File: src/rtl/motion_segment_sequencer.sv
// motion_segment_sequencer
//
// Splits a signed relative move into segments of at most SEG_MAX steps and
// hands them to a motor controller one at a time. The controller is told a
// segment length on stepsToGo while this block waits in LOAD. It then reports
// that it is busy on activeMode. The sequencer keeps stepsToGo at zero while
// the controller runs, so the controller cannot restart on a stale length.
//
// Parameters
//   SEG_MAX        maximum steps per issued segment (1..4095)
//   START_TIMEOUT  LOAD cycles to wait for activeMode before flagging an error
//
// Ports
//   CLK, reset     clock (rising edge) and asynchronous active-high reset
//   cmdValid/Ready command handshake; cmdSteps (signed) and cmdDivider
//   abort          stop issuing further segments
//   stepsToGo      segment length to controller (nonzero only in LOAD)
//   divider        step period to controller, held for the whole move
//   dirInput       direction to controller, 1 = negative move
//   activeMode     busy flag from controller
//   busy           sequencer not idle
//   done           one-cycle pulse at move completion, abort or timeout
//   timeoutErr     sticky; cleared by the next accepted command
//   position       signed accumulated position (wraps modulo 2^19)
//
// Build option
//   MOTION_SEQ_POSITION_EN  when defined, position is tracked; otherwise
//                           position is tied to zero.
module motion_segment_sequencer #(
  parameter logic [11:0] SEG_MAX       = 12'hFFF,
  parameter int unsigned START_TIMEOUT = 1023
) (
  input  logic        CLK,
  input  logic        reset,
  input  logic        cmdValid,
  output logic        cmdReady,
  input  logic [18:0] cmdSteps,
  input  logic [14:0] cmdDivider,
  input  logic        abort,
  output logic [11:0] stepsToGo,
  output logic [14:0] divider,
  output logic        dirInput,
  input  logic        activeMode,
  output logic        busy,
  output logic        done,
  output logic        timeoutErr,
  output logic [18:0] position
);

  localparam int unsigned TW = $clog2(START_TIMEOUT + 1);

  typedef enum logic [1:0] {StIdle, StLoad, StRun, StNext} state_e;

  state_e        state_q, state_d;
  logic [18:0]   remaining_q, remaining_d;
  logic [11:0]   seg_q, seg_d;
  logic [14:0]   divider_q, divider_d;
  logic          dir_q, dir_d;
  logic [TW-1:0] wait_q, wait_d;
  logic          done_q, done_d;
  logic          terr_q, terr_d;

  logic          accept;
  logic [18:0]   cmd_mag;
  logic [11:0]   seg_next;
  logic          load_timeout;

  assign accept       = cmdValid & cmdReady;
  // Magnitude as 19-bit unsigned: the most negative input maps to 2^18.
  assign cmd_mag      = cmdSteps[18] ? (~cmdSteps + 19'd1) : cmdSteps;
  assign seg_next     = (remaining_q > {7'd0, SEG_MAX}) ? SEG_MAX : remaining_q[11:0];
  // The counter starts at 0 on LOAD entry, so this fires on the
  // START_TIMEOUT-th LOAD clock edge.
  assign load_timeout = (wait_q == TW'(START_TIMEOUT - 1));

  // State register
  always_ff @(posedge CLK or posedge reset) begin
    if (reset) begin
      state_q <= StIdle;
    end else begin
      state_q <= state_d;
    end
  end

  // Next-state logic
  always_comb begin
    state_d = state_q;
    unique case (state_q)
      StIdle: if (accept) state_d = StNext;
      StNext: state_d = (remaining_q == '0) ? StIdle : StLoad;
      StLoad: begin
        if (activeMode) begin
          state_d = StRun;
        end else if (abort || load_timeout) begin
          state_d = StIdle;
        end
      end
      StRun:  if (!activeMode) state_d = StNext;
      default: state_d = StIdle;
    endcase
  end

  // Datapath next-state
  always_comb begin
    remaining_d = remaining_q;
    seg_d       = seg_q;
    divider_d   = divider_q;
    dir_d       = dir_q;
    wait_d      = wait_q;
    done_d      = 1'b0;
    terr_d      = terr_q;
    unique case (state_q)
      StIdle: begin
        if (accept) begin
          remaining_d = cmd_mag;
          divider_d   = cmdDivider;
          dir_d       = cmdSteps[18];
          terr_d      = 1'b0;
        end
      end
      StNext: begin
        if (remaining_q == '0) begin
          done_d = 1'b1;
        end else begin
          seg_d  = seg_next;
          wait_d = '0;
        end
      end
      StLoad: begin
        if (activeMode) begin
          // The controller has started, so this segment will run even when
          // abort arrives in the same cycle; only the rest is dropped.
          remaining_d = abort ? '0 : remaining_q - {7'd0, seg_q};
        end else if (abort) begin
          remaining_d = '0;
          done_d      = 1'b1;
        end else if (load_timeout) begin
          remaining_d = '0;
          done_d      = 1'b1;
          terr_d      = 1'b1;
        end else begin
          wait_d = wait_q + TW'(1);
        end
      end
      StRun: begin
        if (abort) remaining_d = '0;
      end
      default: ;
    endcase
  end

  always_ff @(posedge CLK or posedge reset) begin
    if (reset) begin
      remaining_q <= '0;
      seg_q       <= '0;
      divider_q   <= '0;
      dir_q       <= 1'b0;
      wait_q      <= '0;
      done_q      <= 1'b0;
      terr_q      <= 1'b0;
    end else begin
      remaining_q <= remaining_d;
      seg_q       <= seg_d;
      divider_q   <= divider_d;
      dir_q       <= dir_d;
      wait_q      <= wait_d;
      done_q      <= done_d;
      terr_q      <= terr_d;
    end
  end

  // Outputs
  always_comb begin
    // Gated by done_q so that done and cmdReady are never high together. The
    // reset term keeps ready low while reset is held.
    cmdReady  = (state_q == StIdle) && !done_q && !reset;
    busy      = (state_q != StIdle);
    stepsToGo = (state_q == StLoad) ? seg_q : '0;
  end

  assign divider    = divider_q;
  assign dirInput   = dir_q;
  assign done       = done_q;
  assign timeoutErr = terr_q;

`ifdef MOTION_SEQ_POSITION_EN
  logic [18:0] pos_q, pos_d;

  // Credit the segment when the controller reports it has finished.
  always_comb begin
    pos_d = pos_q;
    if ((state_q == StRun) && !activeMode) begin
      pos_d = dir_q ? (pos_q - {7'd0, seg_q}) : (pos_q + {7'd0, seg_q});
    end
  end

  always_ff @(posedge CLK or posedge reset) begin
    if (reset) begin
      pos_q <= '0;
    end else begin
      pos_q <= pos_d;
    end
  end

  assign position = pos_q;
`else
  assign position = '0;
`endif

endmodule

File: config.mk
export PLATFORM = ihp-sg13g2
export DESIGN_NAME = motion_segment_sequencer
export DESIGN_NICKNAME = d
export VERILOG_FILES = /design/src/rtl/motion_segment_sequencer.sv
export SDC_FILE = /design/constraint.sdc
export NUM_CORES = 1
export LEC_CHECK = 0
export ABC_AREA = 1
export BUFFER_PORTS_ARGS = -buffer_cell sg13g2_buf_1
export CORE_ASPECT_RATIO = 0.9
export CORE_MARGIN = 20
export CORE_UTILIZATION = 40
export DETAILED_ROUTE_END_ITERATION = 7
export GPL_TIMING_DRIVEN = 0
export SKIP_LAST_GASP = 1
export SLEW_MARGIN = 10
export SYNTH_ARGS = -nofsm -noshare
export SYNTH_HDL_FRONTEND = slang
export SYNTH_SLANG_ARGS = --single-unit
File: constraint.sdc
create_clock -name CLK -period 3.21 [get_ports CLK]
set_input_delay 0.963 -clock CLK [delete_from_list [all_inputs] [get_ports CLK]]
set_output_delay 0.963 -clock CLK [all_outputs]
set_load 0.01 [all_outputs]
-- Word level (Yosys, flattened, before mapping)
Cells that the tools add are included.
- register bits: 61
- output and inout port bits: 51
- input port bits: 39
- $lt $le $gt $ge: 1
- reduce and logical (&&, ||, !) cells: 17
- multiplexer cells: 31
- bitwise gates (word level): 3
- add/subtract/negate cells: 3
- equality and inequality tests: 14
- operator list (operator ; count):
    19-bit 2-to-1 mux ; 7
    19-bit one-hot mux with 3 select lines ; 1
    10-bit 2-to-1 mux ; 4
    12-bit 2-to-1 mux ; 2
    10-bit one-hot mux with 2 select lines ; 1
    19-bit by 1-bit adder with 19-bit output (second input constant) ; 1
    19-bit by 12-bit greater-than comparator with 1-bit output (second input constant) ; 1
    19-bit zero test ; 1
    19-bit inverter ; 1
    19-bit by 12-bit subtractor with 19-bit output ; 1
    2-bit != test (second input constant) ; 8
    10-bit by 1-bit adder with 10-bit output (second input constant) ; 1
    10-bit == test (second input constant) ; 1
    5-bit AND reduction ; 2
    1-bit 2-to-1 mux ; 9
    2-bit 2-to-1 mux ; 4
    2-bit one-hot mux with 4 select lines ; 1
    2-bit nonzero test ; 3
    2-bit == test (second input constant) ; 2
    4-bit != test (second input constant) ; 1
    1-bit one-hot mux with 2 select lines ; 2
    2-bit AND reduction ; 2
    4-bit AND reduction ; 1
    3-bit != test (second input constant) ; 1
    other kinds (9) ; 11

-- Depth between registers and ports, before layout
Gate-level depths: netlist of the first run.
- word-level depth: 6
- gate-level depth with buffers: 18
- mapped depth without buffers: 18

-- Least setup slack after synthesis of the first run
No wires, ideal clock.
- path kind: input port to flip-flop
- start point: input cmdSteps[3]
- end point: register remaining_q[17]
- buffers on the path: 0
- required time: 3089 ps
- data arrival time: 2194 ps
- slack: 895 ps
- stages: 16
- cells stage by stage: inv_4 > nand4_1 > nor2_2 > nand2b_2 > nor2_2 > nand3b_1 > nor2_2 > nand2b_2 > nor2_2 > nand2_2 > nor2_2 > nand3b_1 > nand2_1 > xnor2_1 > a21oi_2 > a21oi_2
- word-level cells in the longest chain between the ends: 5
- RTL lines (item ; line ; RTL):
    from (decl) ; 37 ; input logic [18:0] cmdSteps,
    19-bit inverter ; 70 ; assign cmd_mag = cmdSteps[18] ? (~cmdSteps + 19'd1) : cmdSteps;
    19-bit by 1-bit adder with 19-bit output ; 70 ;
    19-bit 2-to-1 mux ; 70 ;
    19-bit 2-to-1 mux ; 114 ; if (accept) begin
    19-bit one-hot mux with 3 select lines ; 112 ; unique case (state_q)
    to (signal assigned) ; 162 ; remaining_q <= remaining_d;
    to (decl) ; 55 ; logic [18:0] remaining_q, remaining_d;
No other way between the ends. The select of a mux whose other input is x is not followed.
A chain may end at the register's enable or synchronous reset.

-- Final worst setup path of the first run
- start point: register state_q[0]
- end point: output stepsToGo[9]
- word-level cells in the longest chain between the ends: 2
- RTL lines (item ; line ; RTL):
    from (decl) ; 54 ; state_e state_q, state_d;
    from (signal assigned) ; 79 ; state_q <= StIdle;
    from (signal assigned) ; 81 ; state_q <= state_d;
    2-bit by 1-bit == test with 1-bit output ; 178 ; stepsToGo = (state_q == StLoad) ? seg_q : '0;
    12-bit 2-to-1 mux ; 178 ;
    to (decl) ; 40 ; output logic [11:0] stepsToGo,
No other way between the ends.

==> impl_metrics.toml, run 1 <==
[pwr]
clkPwrFrac = 0.160
leakage_nw = 568.7
seq_power_share = 0.448
switching_share = 0.3366
p_int_mw = 2.462
power_density_nw_per_um2 = 455.4
p_comb_frac = 0.391
switchingPower_mw = 1.249
p_total_mw = 3.712
ir_worst_vdd_mv = 6.763

[setup_path]
crit_type = "reg2out"
startpoint_type = "flip-flop"
required_ns = 2.25
cp.arrival_ns = 1.47
cp-end-kind = "output pin"
critical_path.max_fanout = 8
reg2reg_setup_slack_ns = 1.04

[floorplan]
fp.dieH_microns = 164.9
start_util = 0.4148
die_w_microns = 178.8
ioPinCount = 90
die_area_sq_um = 29490
nWellTaps = 0
num_rows = 32
core-area_sq_um = 16720

[finish]
nFillCells = 1029
nNetsFinal = 667
diodes = 0
drive_gt1_frac = 0.07631
syn_to_final_growth_pct = 17.50

[global_route]
grt_pass1_vias = 3838
grt_overflow = 0
grtUsageTotal = 0.06916
antenna_found_initial = 0
grt_max_degree = 17
grt_first_pass_wirelength_mm = 23.18

[detailed_routing]
dr.pass1.iters = 4
route.detailed.drc = 0
routedWlPerCell_microns = 23.31
route.metal4.wl_microns = 302
drtIter0Drc = 162
metal2_length_mm = 7.066
dr_wl_metal3_mm = 7.274
ant_nets = 0
routed_wl_mm = 14.66
viasPerCell = 5.760
via_count = 3623

[clock_network]
cts_setup_buffers = 0
ctsResizeCount = 0
cts-hold-fix-buffers = 0
clockRootBuffer = "buf_4"
cts_tree = "built"
cts_buffers = 17
clkSinkCount = 61
insertion_delay_ns = 0.33
clockBufferDepth = 2
clkTransAtPathRegs_ns = 0.03
cts_max_level = 4

[yosys]
yosysTopAreaCell = "dfrbpq_1"
synth_warnings = 1
ys_seq_elements = 61
synth-seq-area-share = 0.4309
syn_inst = 498
syn_avg_cell_area_sq_um = 13.93
synthFlopType = "dfrbpq_1"
synth_commonest_cells = "nand2_1 (65), dfrbpq_1 (61), inv_1 (59), nor2_1 (51), a21oi_1 (38)"
syn_area_sq_um = 6936
synth.distinct_cells = 33
synth_top_area_frac = 0.4309
yosysMostFrequentCell = "nand2_1"
synth_area_leaders = "dfrbpq_1 (43%), nand2_1 (6.8%), nor2_1 (5.3%)"

[status]
violations = "max-fanout violations"
outcome = "finished, violations left"

[timing]
period_needed_ns = 2.430
slew_violations = 0
fin_hold_ws_ns = 0.2881
finClkSkew_ns = 0.003483
timing.final.ws_setup_ns = 0.7801
setup_violations = 0
max_freq_ghz = 0.4115
hold_viol = 0
drv_fanout = 1
fin_crit_sh = 0.7570
fin_setup_tns_ns = 0
rsz0062_at_grt = "no"
worst_pin_slew_ns = 0.2539
max_slew_margin = 0.8988

[placement]
hpwl_mm = 12.00
port_buffers = 69
place_congestion = 0.5315
post-place-ws_ns = 0.6398

[min_path]
hold_path_class = "reg2reg"

[job]
maxCapViolCount = 0
placed cells by master (no fill, tap or decap), types with 5 or more instances in the layout:
cell	count
a22oi_1	19
tielo	19
xnor2_1	14
nor2_2	7
dfrbpq_1	61
xor2_1	5
nand4_1	8
mux2_1	15
nor2_1	51
nand2_1	65
inv_1	62
nand3_1	20
o21ai_1	37
a21oi_1	38
buf_8	18
buf_1	120
nor3_1	18
nand2b_1	5
nand3b_1	9
worst paths after layout:
| kind | end | from | depth (start not counted) |
|---|---|---|---|
| setup / recovery | stepsToGo[9] | state_q[0]$_DFFE_PP0P_ | 7 |
| hold / removal | dirInput$_DFFE_PP0P_ | dirInput$_DFFE_PP0P_ | 2 |
| setup reg to reg | seg_q[4]$_DFFE_PP0P_ | remaining_q[13]$_DFFE_PP0P_ | 16 |
| hold reg to reg | dirInput$_DFFE_PP0P_ | dirInput$_DFFE_PP0P_ | 2 |
| max in group asynchronous | wait_q[4]$_DFFE_PP0P_ | reset | 5 |
| min in group asynchronous | divider[5]$_DFFE_PP0P_ | reset | 3 |
power by group through the flow:
stage          clock, mW  sequential (mW)  combinational [mW]
6_report           0.595             1.66                1.45
5_1_grt            0.633             1.69                1.64
2_1_floorplan          0             1.66                1.01
4_1_cts            0.605             1.66                1.45
3_5_place_dp           0             1.67                1.45
3_3_place_gp           0             1.67                1.38
critical path: stages, from the launching register on:
cell and delay (ns):
dfrbpq_1 0.22, inv_1 0.08, nor2_1 0.13, inv_1 0.18, buf_1 0.15, buf_1 0.16
nor2_1 0.09, buf_1 0.12
per-layer routing:
metal	share of wire	track usage
Metal3	0.50	0.1233
Metal2	0.48	0.1567
Metal5	0.0014	0
Metal4	0.021	0
per-stage QoR:
stage                       util  std cells  cell area, sq um
after global routing      0.4874        629              8150
after detailed placement  0.4630        609              7742
after global placement    0.4526        585              7568
final                     0.4874        629              8150
after floorplan                -        516              7067
after CTS                 0.4874        629              8150
state kept, by name (all words and copies together) (netlist names):
name / flops
seg_q: 12
state_q: 2
wait_q: 10
done: 1
dirInput: 1
timeoutErr: 1
remaining_q: 19
divider: 15
cells by family (layout without fill, tap and decap cells):
| kind of cell | count (synthesis) | after routing | share of synthesized area |
|---|---|---|---|
| DFF | 61 | 61 | 0.4309 |
| xor gates and xnor gates | 19 | 19 | 0.03976 |
| and+or+nand+nor | 202 | 202 | 0.2483 |
| muxes | 15 | 15 | 0.03924 |
| buffers and inverters | 99 | 212 | 0.09915 |
| other | 1 | 19 | 0.001046 |
| AOI/OAI and AO/OA | 101 | 101 | 0.1417 |
cell type report:
| type | count | area [sq um] | area share |
|---|---|---|---|
| buffer | 36 | 323.0 | 0.03963 |
| clock buffer | 17 | 391.9 | 0.04809 |
| sequential | 61 | 2988 | 0.3667 |
| clock inverter | 3 | 16.33 | 0.002004 |
| inverter | 63 | 364.7 | 0.04475 |
| multi-input combinational | 337 | 3253 | 0.3992 |
| tie | 19 | 137.9 | 0.01692 |
| timing repair buffer | 93 | 675.0 | 0.08281 |
Note: power is estimated with default switching activity, not from simulation.
==> inputs of run 2 (changes only) <==
--- a/config.mk
+++ b/config.mk
@@ -5,7 +5,7 @@
 export SDC_FILE = /design/constraint.sdc
 export NUM_CORES = 1
 export LEC_CHECK = 0
-export ABC_AREA = 1
+export ABC_AREA = 0
 export BUFFER_PORTS_ARGS = -buffer_cell sg13g2_buf_1
 export CORE_ASPECT_RATIO = 0.9
 export CORE_MARGIN = 20
==> constraint.sdc (replaced) <==
create_clock -name CLK -period 2.5 [get_ports CLK]
set_input_delay 0.75 -clock CLK [delete_from_list [all_inputs] [get_ports CLK]]
set_output_delay 0.75 -clock CLK [all_outputs]
set_load 0.01 [all_outputs]
==> impl_metrics.toml, run 2 <==
[detailed_routing]
highest_layer = "Metal5"
dr_wl_metal3_mm = 7.397
via_count = 3658
routed_wl_mm = 15.77
route.metal4.wl_microns = 339
route.detailed.drc = 0
drtIter0Drc = 157
dr.pass1.iters = 4
viasPerCell = 5.900
routedWlPerCell_microns = 25.44
metal2_length_mm = 8.028
ant_nets = 0

[timing]
max_freq_ghz = 0.4470
finClkSkew_ns = 0.005769
worst_pin_slew_ns = 0.3154
setup_violations = 0
slew_violations = 0
fin_crit_sh = 0.8949
max_slew_margin = 0.8742
rsz0062_at_grt = "no"
fin_hold_ws_ns = 0.2814
drv_fanout = 1
hold_viol = 0
period_needed_ns = 2.237
timing.final.ws_setup_ns = 0.2628

[pwr]
leakage_nw = 556.4
ir_worst_vdd_mv = 9.910
p_total_mw = 5.373
power_density_nw_per_um2 = 620.5

[clock_network]
cts_tree = "built"
cts-hold-fix-buffers = 0
clkTransAtPathRegs_ns = 0.03
cts_buffers = 17
insertion_delay_ns = 0.29
cts_max_level = 4
clkSinkCount = 61
clockRootBuffer = "buf_8"
clockBufferDepth = 2

[finish]
largest_reg_flops = 19
drive_gt1_frac = 0.04194
ff_latch_area_sq_um = 2988
syn_to_final_growth_pct = 23.43
final_area_sq_um = 8660
final_cell_mix = "buf_1 (148), o21ai_1 (66), dfrbpq_1 (61)"
layout_commonest_cell = "buf_1"
multiInputGateArea_sq_um = 3536
nFillCells = 1004
diodes = 0
nNetsFinal = 658
regMostFlops = "remaining_q"

[global_route]
grt_first_pass_wirelength_mm = 24.57
antenna_found_initial = 0
grt_overflow = 0
grtUsageTotal = 0.07267
grt_max_degree = 17
grt_pass1_vias = 3620

[placement]
port_buffers = 68
post-place-ws_ns = -0.2344
post_dp_cell_area_sq_um = 7865
place_congestion = 0.5416
hpwl_mm = 12.59

[yosys]
synth_top_area_frac = 0.4259
syn_inst = 482
synth-seq-area-share = 0.4259
ys_seq_elements = 61
synth_warnings = 1
yosysMostFrequentCell = "o21ai_1"
yosysTopAreaCell = "dfrbpq_1"
synth_area_leaders = "dfrbpq_1 (43%), o21ai_1 (8.5%), xnor2_1 (5.6%)"
syn_area_sq_um = 7016
synthFlopType = "dfrbpq_1"
synth.distinct_cells = 32
syn_avg_cell_area_sq_um = 14.56
synth_commonest_cells = "o21ai_1 (66), dfrbpq_1 (61), nor2_1 (51), buf_1 (48)"

[setup_path]
startpoint_type = "input port"
max_stage_delay_ns = 0.26
crit_type = "in2reg"
reg2reg_setup_slack_ns = 0.28
critPathBufInv = 1
cp.arrival_ns = 2.40
crit_chain = "buf_1 -> or4_1 -> nor4_2 -> nand3b_1 -> or3_1 -> nor4_2 -> nand2b_1 -> o21ai_1 -> xnor2_1 -> a221oi_1 -> o21ai_1"
cp-end-kind = "flip-flop"
crit_family = "simple AND/OR/NAND/NOR gates"
critical_path.max_fanout = 5
cp_slowest_cell = "or4_1"
required_ns = 2.67

[floorplan]
fp.dieH_microns = 165.6
die_area_sq_um = 29750
die_w_microns = 179.6
core-area_sq_um = 16840
start_util = 0.4167
num_rows = 32
ioPinCount = 90
nWellTaps = 0

[status]
outcome = "finished, violations left"
violations = "max-fanout violations"

[job]
maxCapViolCount = 0

[min_path]
hold_path_class = "reg2reg"
==> run 2: cell types whose count changed in the layout (fill, tap and decap cells not counted), sizes merged, moves of 11 or more <==
cell / before / now
a21oi: 41 / 22
nand2b: 7 / 19
xnor2: 14 / 27
and2: 3 / 14
buf: 146 / 167
inv: 66 / 26
nand2: 69 / 27
o21ai: 37 / 66
==> run 2: cell families (layout without fill, tap and decap cells) <==
logic type,after synthesis,after routing,synth area share
simple gates,187,187,0.2382
xor+xnor,35,35,0.07241
other cells,1,19,0.001034
flops,61,61,0.4259
compound gates,109,109,0.1489
mux,16,16,0.04138
buf+inv,73,193,0.07215
==> run 2: through the flow <==
step / setup TNS (ns) / util / instances
after floorplan: 0 / - / 500
after global placement: -4.864 / 0.4538 / 568
after detailed placement: -0.6449 / 0.4671 / 599
after CTS: 0 / 0.5126 / 619
after global routing: 0 / 0.5143 / 620
final: 0 / 0.5143 / 620
==> run 2: worst min-delay path, cell delays in order, from the launching register on <==
cell and delay [ns]:
dfrbpq_1 0.17, a21oi_1 0.05, nor2_1 0.03
==> run 2: where the power goes <==
part | internal [mW] | total (mW) | switching [mW]
logic | 0.829 | 1.96 | 1.14
registers | 1.89 | 2.08 | 0.192
clock network | 0.959 | 1.33 | 0.368
==> run 2: worst paths after layout <==
kind / cells after the start / from / to
setup / recovery: 11 / cmdSteps[0] / remaining_q[16]$_DFFE_PP0P_
min in group asynchronous: 4 / reset / timeoutErr$_DFFE_PP0P_
hold / removal: 2 / timeoutErr$_DFFE_PP0P_ / timeoutErr$_DFFE_PP0P_
max in group asynchronous: 6 / reset / remaining_q[18]$_DFFE_PP0P_
setup reg to reg: 14 / state_q[0]$_DFFE_PP0P_ / remaining_q[11]$_DFFE_PP0P_
hold reg to reg: 2 / timeoutErr$_DFFE_PP0P_ / timeoutErr$_DFFE_PP0P_
==> run 2: layout make-up <==
type                    instances  share of cell area
plain buffers                  50             0.04400
inverters                      23             0.01446
flip-flops and latches         61              0.3451
clock inverters                 3            0.001886
clock buffers                  17             0.08653
repair buffers                100             0.08380
tie cells                      19             0.01592
multi-input cells             347              0.4083
==> run 2: routing by layer <==
metal | global-route usage | vias to the layer above
Metal1 | - | 1931
Metal2 | 0.1762 | 1643
Metal5 | 0 | -
Metal4 | 0 | 2
Metal3 | 0.1194 | 82
==> run 2: timing repair <==
item,4_1_cts,5_1_grt
endpoints found under the setup margin,0,3
resized for setup,0,2
setup buffers,0,1
==> inputs of run 3 (changes only) <==
==> constraint.sdc (replaced) <==
create_clock -name CLK -period 2.27 [get_ports CLK]
set_input_delay 0.681 -clock CLK [delete_from_list [all_inputs] [get_ports CLK]]
set_output_delay 0.681 -clock CLK [all_outputs]
set_load 0.01 [all_outputs]
==> impl_metrics.toml, run 3 (synthesis results as in run 2) <==
[floorplan]
num_rows = 32
core-area_sq_um = 16840
nWellTaps = 0
die_w_microns = 179.6
die_area_sq_um = 29750
fp.dieH_microns = 165.6
ioPinCount = 90
start_util = 0.4167

[timing]
max_slew_margin = 0.8744
hold_viol = 0
drv_fanout = 1
rsz0062_at_grt = "yes"
fin_crit_sh = 0.9421
period_needed_ns = 2.139
slew_violations = 0
finClkSkew_ns = 0.005447
setup_violations = 0
max_freq_ghz = 0.4676
worst_pin_slew_ns = 0.3149
timing.final.ws_setup_ns = 0.1315

[setup_path]
critical_path.max_fanout = 5
required_ns = 2.44
critPathBufInv = 1
reg2reg_from = "remaining_q[0]$_DFFE_PP0P_"
cp-end-kind = "flip-flop"
reg2reg_setup_slack_ns = 0.20
startpoint = "cmdSteps[0]"
reg2reg_depth = 10
crit_family = "simple AND/OR/NAND/NOR gates"
cp.arrival_ns = 2.30
cp_slowest_cell = "or4_1"
regToRegEndpoint = "remaining_q[18]$_DFFE_PP0P_"
crit_type = "in2reg"
startpoint_type = "input port"
crit_chain = "buf_1 -> or4_1 -> nor4_2 -> nand3b_1 -> or3_1 -> nor4_2 -> nand2b_1 -> o21ai_1 -> xnor2_1 -> a221oi_1 -> o21ai_1"
max_stage_delay_ns = 0.26

[detailed_routing]
drtIter0Drc = 186
routedWlPerCell_microns = 25.41
via_count = 3657
routed_wl_mm = 15.78
ant_nets = 0
viasPerCell = 5.889
dr.pass1.iters = 4
route.detailed.drc = 0

[clock_network]
clockBufferDepth = 2
cts_tree = "built"
clkTransAtPathRegs_ns = 0.03
cts_max_level = 4
cts_buffers = 17
clkSinkCount = 61
insertion_delay_ns = 0.29
clockRootBuffer = "buf_8"

[global_route]
grt_overflow = 0
grt_first_pass_wirelength_mm = 24.62
use_metal4 = 0
grt_max_degree = 17
busiest_layer = "Metal2"
grtUsageTotal = 0.07277
antenna_found_initial = 0
grtUsagemetal2 = 0.1768
metal3_usage = 0.1193
grt_pass1_vias = 3619

[min_path]
worstHoldEndpoint = "timeoutErr$_DFFE_PP0P_"
hold_depth = 2
worstHoldStart = "timeoutErr$_DFFE_PP0P_"
hold_path_class = "reg2reg"

[finish]
final_area_sq_um = 8673
nNetsFinal = 659
syn_to_final_growth_pct = 23.61
final_cell_mix = "buf_1 (148), o21ai_1 (66), dfrbpq_1 (61)"
nFillCells = 1006
largest_reg_flops = 19
fin_util = 0.5151
drive_gt1_frac = 0.04509
regMostFlops = "remaining_q"
layout_commonest_cell = "buf_1"
diodes = 0

[pwr]
leakage_nw = 555.5
ir_worst_vdd_mv = 10.89
power_density_nw_per_um2 = 682.1

[placement]
hpwl_mm = 12.59
place_congestion = 0.5416
port_buffers = 68
post_dp_cell_area_sq_um = 7865
post-place-ws_ns = -0.3954

[job]
maxCapViolCount = 0

[status]
violations = "max-fanout violations"
outcome = "finished, violations left"
## run 3: cell count changes in the layout (fill, tap and decap cells not counted), sizes merged
| cell | delta |
|---|---|
| buf | +1 |
## run 3: area by class of cell
| type | instances | area [sq um] | share of cell area |
|---|---|---|---|
| Buffer | 50 | 381.0 | 0.04393 |
| Clock inverter | 3 | 16.33 | 0.001883 |
| Inverter | 23 | 125.2 | 0.01444 |
| Timing Repair Buffer | 101 | 734.8 | 0.08473 |
| Tie cell | 19 | 137.9 | 0.01590 |
| Multi-Input combinational cell | 347 | 3540 | 0.4082 |
| Clock buffer | 17 | 749.3 | 0.08640 |
| Sequential cell | 61 | 2988 | 0.3446 |
## run 3: tightest hold or removal path, delay by kind of cell, from the launching register on
| kind | cells | cell delay [ns] |
|---|---|---|
| flops | 1 | 0.17 |
| simple gates | 1 | 0.03 |
| compound gates | 1 | 0.05 |
## run 3: metrics by stage
stage	TNS [ns]	hold slack, ns	std cells	total power [mW]
finish	0	0.2812	621	5.916
global route	-0.02388	0.3227	621	6.256
CTS	0	0.2868	619	5.943
detailed placement	-2.950	0.2795	599	4.459
global placement	-15.42	0.2787	568	4.329
floorplan	0	0.2824	500	3.783
## run 3: what timing repair did
action	CTS	global route
setup buffers	0	2
hold buffers	0	0
gates resized for setup	2	2
pin swaps	0	1
endpoints found under the setup margin	3	19
## run 3: metal layers
layer	up-vias	wire length, microns
Metal1	1934	-
Metal2	1624	7849
Metal3	97	7429
Metal4	2	493
Metal5	-	7
## run 3: worst max-delay path by stage
stage / to / slack (ns) / depth (start not counted)
finish: remaining_q[16]$_DFFE_PP0P_ / 0.13 / 11
floorplan: remaining_q[16]$_DFFE_PP0P_ / 0.13 / 10
detailed placement: remaining_q[16]$_DFFE_PP0P_ / -0.40 / 11
global placement: remaining_q[16]$_DFFE_PP0P_ / -0.34 / 11
global route: remaining_q[16]$_DFFE_PP0P_ / -0.02 / 11
CTS: remaining_q[16]$_DFFE_PP0P_ / 0.04 / 11
## run 3: power by group
part           switching (mW)  internal [mW]
clock network           0.403           1.06
logic                    1.25          0.916
registers               0.211           2.08
